===== config.mk =====
export PLATFORM = asap7
export DESIGN_NAME = serial_lane_scheduler_flat
export DESIGN_NICKNAME = d
export VERILOG_FILES = /design/src/rtl/serdes_pkg.sv /design/src/rtl/serial_lane_scheduler_if.sv /design/src/rtl/rr_arbiter.sv /design/src/rtl/serial_lane_scheduler.sv /design/src/flat_wrapper.sv
export SDC_FILE = /design/constraint.sdc
export NUM_CORES = 1
export LEC_CHECK = 0
export BUFFER_PORTS_ARGS = -buffer_cell BUFx2_ASAP7_75t_R
export CORE_MARGIN = 3
export CORE_UTILIZATION = 45
export CORNER = BC
export DETAILED_ROUTE_END_ITERATION = 10
export PLACE_DENSITY = 0.81
export SLEW_MARGIN = 25
export SYNTH_ARGS = -nofsm -noshare
export SYNTH_HDL_FRONTEND = slang
export SYNTH_SLANG_ARGS = --single-unit

===== constraint.sdc =====
# times in ps, capacitances in fF
create_clock -name clk -period 457 [get_ports clk]
set_clock_uncertainty 15 [all_clocks]
set_input_delay 45.7 -clock clk [delete_from_list [all_inputs] [get_ports clk]]
set_output_delay 45.7 -clock clk [all_outputs]
set_load 10 [all_outputs]

===== src/rtl/serdes_pkg.sv =====
// Shared constants and state encoding for the serial lane scheduler.
package serdes_pkg;

   localparam int BYTE_BITS = 8;
   localparam logic [7:0] IDLE_BYTE = 8'hBC;

   typedef enum logic [1:0] {
      ST_INIT  = 2'd0,
      ST_RUN   = 2'd1,
      ST_PAUSE = 2'd2
   } state_t;

   // Index width that stays legal for a count of 1.
   function automatic int lane_w(input int n);
      return (n > 1) ? $clog2(n) : 1;
   endfunction

endpackage


===== src/rtl/serial_lane_scheduler_if.sv =====
// Lane request bus and serializer-facing outputs of the serial lane scheduler.
interface serial_lane_scheduler_if
   import serdes_pkg::*;
#(
   parameter int N_LANES = 4
);
   localparam int LW = lane_w(N_LANES);

   // Handshake: lane i transfers req_data[8i+7:8i] in the cycle where
   // req_valid[i] & req_ready[i]; req_ready is a one-hot pulse that only
   // occurs in the byte-boundary cycle, and valid may drop with no penalty.
   logic [N_LANES-1:0]   req_valid;
   logic [8*N_LANES-1:0] req_data;
   logic [N_LANES-1:0]   req_ready;
   logic [BYTE_BITS-1:0] ser_data;
   logic                 ser_enb;
   logic                 ser_load;
   logic [2:0]           bit_cnt;
   logic [LW-1:0]        lane_id;
   logic                 link_up;

   modport master (
      output req_valid, req_data,
      input  req_ready, ser_data, ser_enb, ser_load, bit_cnt, lane_id, link_up
   );

   modport slave (
      input  req_valid, req_data,
      output req_ready, ser_data, ser_enb, ser_load, bit_cnt, lane_id, link_up
   );

endinterface


===== src/rtl/rr_arbiter.sv =====
// Round-robin lane picker: combinational grant searched from last_grant+1,
// pointer moves to the winner only when the top reports a completed handshake.
module rr_arbiter
   import serdes_pkg::lane_w;
#(
   parameter int N_LANES = 4,
   localparam int LW = lane_w(N_LANES)
) (
   input  logic               clk,
   input  logic               reset_L,
   input  logic [N_LANES-1:0] req_valid_i,
   input  logic               advance_i,
   output logic [N_LANES-1:0] grant_o,
   output logic [LW-1:0]      grant_idx_o,
   output logic               grant_any_o
);

   logic [LW-1:0] last_grant_q;

   always_comb begin
      int idx;
      logic [LW-1:0] sel;
      grant_o     = '0;
      grant_idx_o = '0;
      grant_any_o = 1'b0;
      idx         = 0;
      sel         = '0;
      for (int k = 1; k <= N_LANES; k++) begin
         idx = (int'(last_grant_q) + k) % N_LANES;
         sel = LW'(idx);
         if (!grant_any_o && req_valid_i[sel]) begin
            grant_any_o  = 1'b1;
            grant_o[sel] = 1'b1;
            grant_idx_o  = sel;
         end
      end
   end

   // Reset value points at the last lane so lane 0 is searched first.
   always_ff @(posedge clk or negedge reset_L) begin
      if (!reset_L) begin
         last_grant_q <= LW'(N_LANES - 1);
      end else if (advance_i) begin
         last_grant_q <= grant_idx_o;
      end
   end

endmodule


===== src/rtl/serial_lane_scheduler.sv =====
// Shares one 8-bit serializer among N_LANES byte sources: comma preamble after
// reset, then one round-robin pick per byte boundary, idle bytes when nothing to send.
module serial_lane_scheduler
   import serdes_pkg::state_t, serdes_pkg::ST_INIT, serdes_pkg::ST_RUN,
          serdes_pkg::ST_PAUSE, serdes_pkg::BYTE_BITS, serdes_pkg::lane_w;
#(
   parameter int         N_LANES    = 4,
   parameter int         SYNC_BYTES = 4,
   parameter logic [7:0] IDLE_BYTE  = serdes_pkg::IDLE_BYTE
) (
   input  logic                    clk,
   input  logic                    reset_L,
   input  logic                    en,
   serial_lane_scheduler_if.slave  bus,
   output state_t                  state_o
);

   localparam int LW = lane_w(N_LANES);
   localparam int SW = lane_w(SYNC_BYTES);
   localparam int CW = $clog2(BYTE_BITS);

   state_t               state_q, state_d;
   logic [CW-1:0]        bit_cnt_q;
   logic [SW-1:0]        sync_cnt_q, sync_cnt_d;
   logic [BYTE_BITS-1:0] ser_data_q, ser_data_d;
   logic                 ser_enb_q, ser_enb_d;
   logic [LW-1:0]        lane_id_q, lane_id_d;

   logic [N_LANES-1:0]   grant;
   logic [LW-1:0]        grant_idx;
   logic                 grant_any;
   logic                 boundary;
   logic                 sync_last;
   logic                 arb_en;
   logic                 handshake;

   assign boundary  = (bit_cnt_q == CW'(BYTE_BITS - 1));
   assign sync_last = (sync_cnt_q == SW'(SYNC_BYTES - 1));
   // The last preamble boundary already arbitrates, so the first data byte
   // follows the comma sequence with no gap.
   assign arb_en    = boundary & en & ((state_q != ST_INIT) | sync_last);
   assign handshake = arb_en & grant_any;

   rr_arbiter #(.N_LANES(N_LANES)) u_arb (
      .clk         (clk),
      .reset_L     (reset_L),
      .req_valid_i (bus.req_valid),
      .advance_i   (handshake),
      .grant_o     (grant),
      .grant_idx_o (grant_idx),
      .grant_any_o (grant_any)
   );

   always_comb begin
      state_d    = state_q;
      sync_cnt_d = sync_cnt_q;
      ser_data_d = ser_data_q;
      ser_enb_d  = ser_enb_q;
      lane_id_d  = lane_id_q;
      if (boundary) begin
         if ((state_q != ST_INIT) || sync_last) begin
            state_d = en ? ST_RUN : ST_PAUSE;
         end else begin
            sync_cnt_d = sync_cnt_q + 1'b1;
         end
         if (handshake) begin
            ser_data_d = bus.req_data[{grant_idx, 3'b000} +: BYTE_BITS];
            ser_enb_d  = 1'b1;
            lane_id_d  = grant_idx;
         end else begin
            ser_data_d = IDLE_BYTE;
            ser_enb_d  = 1'b0;
         end
      end
   end

   always_ff @(posedge clk or negedge reset_L) begin
      if (!reset_L) begin
         state_q    <= ST_INIT;
         bit_cnt_q  <= '0;
         sync_cnt_q <= '0;
         ser_data_q <= IDLE_BYTE;
         ser_enb_q  <= 1'b0;
         lane_id_q  <= '0;
      end else begin
         state_q    <= state_d;
         bit_cnt_q  <= bit_cnt_q + 1'b1;
         sync_cnt_q <= sync_cnt_d;
         ser_data_q <= ser_data_d;
         ser_enb_q  <= ser_enb_d;
         lane_id_q  <= lane_id_d;
      end
   end

   assign bus.req_ready = arb_en ? grant : '0;
   assign bus.ser_data  = ser_data_q;
   assign bus.ser_enb   = ser_enb_q;
   assign bus.ser_load  = (bit_cnt_q == '0);
   assign bus.bit_cnt   = bit_cnt_q;
   assign bus.lane_id   = lane_id_q;
   assign bus.link_up   = (state_q != ST_INIT);
   assign state_o       = state_q;

endmodule


===== src/flat_wrapper.sv =====
// flat-port wrapper written by rule: the top's interface ports become plain ports
module serial_lane_scheduler_flat import serdes_pkg::state_t, serdes_pkg::ST_INIT, serdes_pkg::ST_RUN,
          serdes_pkg::ST_PAUSE, serdes_pkg::BYTE_BITS, serdes_pkg::lane_w;
#(
   parameter int         N_LANES    = 4,
   parameter int         SYNC_BYTES = 4,
   parameter logic [7:0] IDLE_BYTE  = serdes_pkg::IDLE_BYTE
)
  (clk, reset_L, en, state_o, bus_req_valid, bus_req_data, bus_req_ready, bus_ser_data, bus_ser_enb, bus_ser_load, bus_bit_cnt, bus_lane_id, bus_link_up);
  serial_lane_scheduler_if #(.N_LANES(N_LANES)) bus_i ();
  input  logic clk;
  input  logic reset_L;
  input  logic en;
  output state_t state_o;
  input wire logic [$bits(bus_i.req_valid)-1:0] bus_req_valid;
  input wire logic [$bits(bus_i.req_data)-1:0] bus_req_data;
  output wire logic [$bits(bus_i.req_ready)-1:0] bus_req_ready;
  output wire logic [$bits(bus_i.ser_data)-1:0] bus_ser_data;
  output wire logic [$bits(bus_i.ser_enb)-1:0] bus_ser_enb;
  output wire logic [$bits(bus_i.ser_load)-1:0] bus_ser_load;
  output wire logic [$bits(bus_i.bit_cnt)-1:0] bus_bit_cnt;
  output wire logic [$bits(bus_i.lane_id)-1:0] bus_lane_id;
  output wire logic [$bits(bus_i.link_up)-1:0] bus_link_up;
  assign bus_i.req_valid = bus_req_valid;
  assign bus_i.req_data = bus_req_data;
  assign bus_req_ready = bus_i.req_ready;
  assign bus_ser_data = bus_i.ser_data;
  assign bus_ser_enb = bus_i.ser_enb;
  assign bus_ser_load = bus_i.ser_load;
  assign bus_bit_cnt = bus_i.bit_cnt;
  assign bus_lane_id = bus_i.lane_id;
  assign bus_link_up = bus_i.link_up;
  serial_lane_scheduler #(.N_LANES(N_LANES), .SYNC_BYTES(SYNC_BYTES), .IDLE_BYTE(IDLE_BYTE)) u_core (.clk(clk), .reset_L(reset_L), .en(en), .bus(bus_i), .state_o(state_o));
endmodule

==> flow_metrics.tcl, run 1 <==
set metrics [dict create \
    post-route-drc-count 0 \
    cts_root_buffer "BUFx2" \
    finalCriticalPeriod_ps 291.3 \
    worst-path-buf-inv 1 \
    die_h_microns 13.06 \
    grt_overflow 0 \
    io_pins 61 \
    vias_per_cell 6.243 \
    core-area_sq_um 47.39 \
    die_w_microns 13.06 \
    crit_chain "OR3x1, NOR3x1, OA211x2, BUFx2" \
    cts.clk_slew.worst_paths_ps 23 \
    syn_avg_cell_area_sq_um 0.1343 \
    nFillCells 293 \
    post-route-util_pct 59.85 \
    synthFlopType "DFFASRHQNx1" \
    critPathMaxStageDelay_ps 57 \
    dieArea_sq_um 170.5 \
    crit_end "bus_req_ready[2]" \
    p_per_area_mw_per_mm2 9881 \
    nets 279 \
    cts_tree "done" \
    grt_pass1_wl_microns 883 \
    setup_tns_ps 0 \
    crit_path_start "u_core.bus.bit_cnt[0]" \
    synthCells 167 \
    routed_wl_microns 588 \
    synth_area_sq_um 22.42 \
    cts-buffers-inserted 3 \
    antenna_cells 0 \
    synth_warnings 1 \
    fmax_ghz 3.432 \
    reg2reg_slack_ps 187 \
    status "complete, no violations" \
    arrival_ps 231 \
    hold_viol_final 0 \
    r2r_end "u_core.bus.ser_data[4]" \
    period_share_pct 63.75 \
    start_kind "flop" \
    first_global_vias 1713 \
    track_usage_pct 4.163 \
    crit_slowest_cell "DFFASRHQNx1" \
    insertion_delay_ps 33 \
    num_vias 1798 \
    cts_hold_buf 0 \
    maxCapViolCount 0 \
    synth.distinct_cells 31 \
    place.gp.congestion 0.5186 \
    p_leak_nw 13.54 \
    start_util_pct 47.32 \
    drv_slew 0 \
    r2r_start "u_core.u_arb.last_grant_q[1]" \
    portBuffers 60 \
    min_path_type "in2async" \
    worst_pin_slew_ps 93.40 \
    critical_path_class "reg2out" \
    crit_required_ps 396 \
    rows 25 \
    grt_max_degree 21 \
    final_antenna_net_count 0 \
    ff_latch_area_sq_um 7.582 \
    multi_input_area_sq_um 12.58 \
    drt_iter0_drc 69 \
    area_delta_synth_final_pct 26.46 \
    r2r_cells 5 \
    ir_drop_mv 1.575 \
    wl_per_cell_microns 2.042 \
    slew_headroom_pct 70.81 \
    setup_viol 0 \
    drt_pass1_iterations 4 \
    drive_above_1_share_pct 44.54 \
    crit_cells 4 \
    postCtsSetupBuffers 0 \
    critical-path-top-delay-family "simple AND/OR/NAND/NOR gates" \
    h-tree-depth 1 \
    grt_setup_unrepaired "false" \
    ys_ff_latch 20 \
    crit_fanout 9 \
    async_flop_share_pct 100.0 \
    ctsLongestPathBuffers 2 \
    hpwlAfterDp_microns 514.2 \
    hold_ws_ps 3.240 \
    post_cts_resized 0 \
    cts_sinks 20 \
    critPathCaptureType "primary output" \
    synth_seq_area_share_pct 33.81 \
]
-- stage by stage --
stage	setup WS (ps)	cells	total power [mW]	cell area, sq um
global placement	196.3	285	0.2547	28.14
floorplan	224.3	186	0.2309	23.26
CTS	164.3	288	0.2818	28.36
finish	165.7	288	0.2802	28.36
global route	155.7	288	0.2910	28.36
detailed placement	193.6	285	0.2558	28.14
-- cell families (layout without fill, tap and decap cells) --
kind of cell              after synthesis  count (layout)  share of synthesized area, %
AOI/OAI and AO/OA                      60              60                         36.80
xor gates and xnor gates                1               1                        0.7152
buffers and inverters                  40              92                         9.883
DFF                                    20              20                         33.81
other                                   1              20                        0.1951
and+or+nand+nor                        45              45                         18.60
-- synthesized netlist by cell type (2+ instances only) --
master	instances	share of area, %
INVx1	29	5.7
DFFASRHQNx1	20	34
AND2x2	16	6.2
AO22x1	11	6.4
AO21x1	8	3.1
AO221x1	7	4.6
NAND2x1	7	2.7
OA21x2	6	2.7
AND3x1	5	2.0
BUFx2	5	1.6
BUFx3	5	2.0
NOR2x1	5	2.0
OA222x2	5	3.9
OAI21x1	5	2.6
OA211x2	4	2.1
OR2x2	4	1.6
OR3x1	4	1.6
AO31x2	3	3.1
AOI211x1	3	2.3
AOI221x1	3	2.7
AOI21x1	2	1.0
-- final cells by class --
| class | instances | area share [%] |
|---|---|---|
| flip-flops and latches | 20 | 26.74 |
| repair buffers | 60 | 15.42 |
| well taps | 50 | 5.141 |
| clock buffers | 3 | 0.7712 |
| inverters | 29 | 4.473 |
| tie cells | 20 | 3.085 |
| multi-input cells | 106 | 44.37 |
-- sequential cells by signal, summed over array words and instances, names as in the netlist --
name,count
u_core.bus.ser_data,8
u_core.u_arb.last_grant_q,2
u_core.bus.bit_cnt,3
u_core.bus.ser_enb,1
u_core.sync_cnt_q,2
u_core.bus.lane_id,2
u_core.state_o,2
-- metal layers --
layer / GRT usage [%] / wire [microns] / up-vias
M1: - / - / 714
M3: 7.601 / 252 / 115
M2: 7.429 / 177 / 932
M5: 2.819 / 58 / 0
M7: 0 / 0 / -
M4: 2.747 / 99 / 37
M6: 0 / 0 / 0
-- worst min path at each step --
stage	endpoint	slack, ps	depth (start not counted)
CTS	u_core.bus.ser_enb	4	1
global placement	u_core.bus.lane_id[1]	23	1
floorplan	u_core.bus.ser_data[2]	5	0
global route	u_core.bus.lane_id[0]	4	1
finish	u_core.bus.ser_enb	3	1
detailed placement	u_core.bus.lane_id[1]	23	1
-- placed cells by master, fill, tap and decap left out, drive strengths merged, types with 5 or more instances in the layout --
cell type and instances:
BUF 63, INV 29, DFFASRHQN 20, TIEHI 20
AND2 17, AO22 12, AO21 8, NAND2 7
AO221 7, OA21 6, OAI21 5, NOR2 5
AND3 5, OA222 5, OR2 5
-- power breakdown --
group | switching [mW] | internal (mW) | leakage (nW) | total (mW)
Sequential | 0.0171 | 0.0776 | 2.37 | 0.0947
Clock | 0.0182 | 0.00900 | 0.130 | 0.0272
Combinational | 0.0947 | 0.0636 | 11.0 | 0.158
Power figures use the tool's default switching activity.
==> run 2, diff against run 1 <==
--- a/config.mk
+++ b/config.mk
@@ -10,7 +10,7 @@
 export CORE_UTILIZATION = 45
 export CORNER = BC
 export DETAILED_ROUTE_END_ITERATION = 10
-export PLACE_DENSITY = 0.81
+export PLACE_DENSITY = 0.84
 export SLEW_MARGIN = 25
 export SYNTH_ARGS = -nofsm -noshare
 export SYNTH_HDL_FRONTEND = slang
==> constraint.sdc (replaced) <==
# times in ps, capacitances in fF
create_clock -name clk -period 250 [get_ports clk]
set_clock_uncertainty 15 [all_clocks]
set_input_delay 25 -clock clk [delete_from_list [all_inputs] [get_ports clk]]
set_output_delay 25 -clock clk [all_outputs]
set_load 10 [all_outputs]
==> flow_metrics.tcl, run 2 (synthesis results as in run 1) <==
set metrics [dict create \
    fmax_ghz 4.128 \
    ir_drop_mv 3.705 \
    worst_pin_slew_ps 57.71 \
    post-route-util_pct 62.74 \
    routed_wl_microns 631 \
    start_util_pct 47.32 \
    core-area_sq_um 47.39 \
    holdCritStartpoint "en" \
    placedInstanceArea_sq_um 28.66 \
    io_pins 61 \
    vias_per_cell 6.215 \
    grt_max_degree 15 \
    insertion_delay_ps 35 \
    track_usage_pct 4.459 \
    power_mw 0.5411 \
    ctsLongestPathBuffers 2 \
    drt_pass1_iterations 3 \
    dieArea_sq_um 170.5 \
    place.gp.congestion 0.5219 \
    hold_viol_final 0 \
    die_w_microns 13.06 \
    status "complete, no violations" \
    arrival_ps 202 \
    crit_fanout 6 \
    grt_setup_unrepaired "false" \
    p_leak_nw 14.69 \
    final_antenna_net_count 0 \
    start_kind "flop" \
    reg2reg_slack_ps 26 \
    cts.clk_slew.worst_paths_ps 27 \
    nets 293 \
    drive_above_1_share_pct 48.22 \
    antenna_cells 0 \
    num_vias 1883 \
    grt_pass1_wl_microns 962 \
    r2r_cells 5 \
    maxCapViolCount 0 \
    die_h_microns 13.06 \
    setup_viol 0 \
    wl_per_cell_microns 2.083 \
    critPathCaptureType "primary output" \
    layout_common_cells "67 x BUFx2, 29 x INVx1, 20 x DFFASRHQNx1, 20 x TIEHIx1, 16 x AND2x2" \
    design_area_sq_um 29.73 \
    portBuffers 60 \
    area_delta_synth_final_pct 32.57 \
    first_global_vias 1818 \
    worst_hold_path.endpoint "u_core.state_o[1]" \
    final_common_cell "BUFx2" \
    grt_overflow 0 \
    h-tree-depth 1 \
    cts_sinks 20 \
    p_per_area_mw_per_mm2 18200 \
    hpwlAfterDp_microns 534.7 \
    drv_slew 0 \
    drt_iter0_drc 90 \
    finalCriticalPeriod_ps 242.2 \
    period_share_pct 96.89 \
    slew_headroom_pct 81.96 \
    critical_path_class "reg2out" \
    min_path_type "in2reg" \
    largest_register_ffs 8 \
    post-route-drc-count 0 \
    min_path_cells 4 \
    r2r_start "u_core.u_arb.last_grant_q[1]" \
    setup_tns_ps 0 \
    rows 25 \
    cts_tree "done" \
    cts-buffers-inserted 3 \
    cts_root_buffer "BUFx2" \
    r2r_end "u_core.bus.ser_data[2]" \
    crit_required_ps 210 \
]
==> run 2: cell count changes in the layout (fill, tap and decap cells not counted), sizes merged <==
cell  change
BUF      +14
INV       +1
==> run 2: power breakdown <==
group          switching [mW]  total [mW]  internal, mW
sequential             0.0172       0.159         0.142
clock                  0.0399      0.0586        0.0187
combinational           0.192       0.324         0.131
==> run 2: worst max-delay path, stage by stage, from the launching register on <==
cell and delay (ps):
DFFASRHQNx1 61, INVx1 16, BUFx3 17, AO21x1 12
AO22x1 17, AND3x1 18, BUFx2 26
==> run 2: area by class of cell <==
cell class              instances  area [sq um]
clock buffers                   3        0.2187
clock inverters                 1       0.07290
fillers                       276         17.66
inverters                      29         1.268
multi-input cells             106         12.71
flip-flops and latches         20         7.582
well taps                      50         1.458
tie cells                      20        0.8748
repair buffers                 74         5.540
==> run 2: per-layer routing <==
layer	part of all wire, %	track usage (%)	vias up	routed length, microns
M1	-	-	742	-
M2	30	8.338	966	187
M3	42	7.727	141	263
M4	18	2.936	34	112
M5	11	3.133	0	68
M6	0	0	0	0
M7	0	0	-	0
==> run 2: how the worst max path moves through the flow <==
stage | slack, ps | to | cells after the start | startpoint
2_1_floorplan | 37 | u_core.bus.ser_data[2] | 7 | u_core.u_arb.last_grant_q[1]
3_3_place_gp | 33 | u_core.bus.ser_data[3] | 6 | bus_req_valid[1]
3_5_place_dp | 31 | u_core.bus.ser_data[3] | 6 | u_core.u_arb.last_grant_q[0]
4_1_cts | 0.3 | bus_req_ready[2] | 4 | u_core.sync_cnt_q[0]
5_1_grt | 0.9 | bus_req_ready[3] | 6 | u_core.u_arb.last_grant_q[0]
6_report | 8 | bus_req_ready[3] | 6 | u_core.u_arb.last_grant_q[0]
==> run 2: repair_timing <==
action                                  CTS  global route
endpoints found under the hold margin    20             0
endpoints found under the setup margin    3             3
resized for setup                         0             1
setup buffers                             2             2
hold buffers                              4             0
==> run 2: stage by stage <==
stage	cells	hold WS, ps	setup WS (ps)
floorplan	186	-15.79	36.78
global placement	291	21.97	32.71
detailed placement	291	22.28	30.64
CTS	301	1.890	0.2822
global route	303	1.136	0.8909
finish	303	2.597	7.768
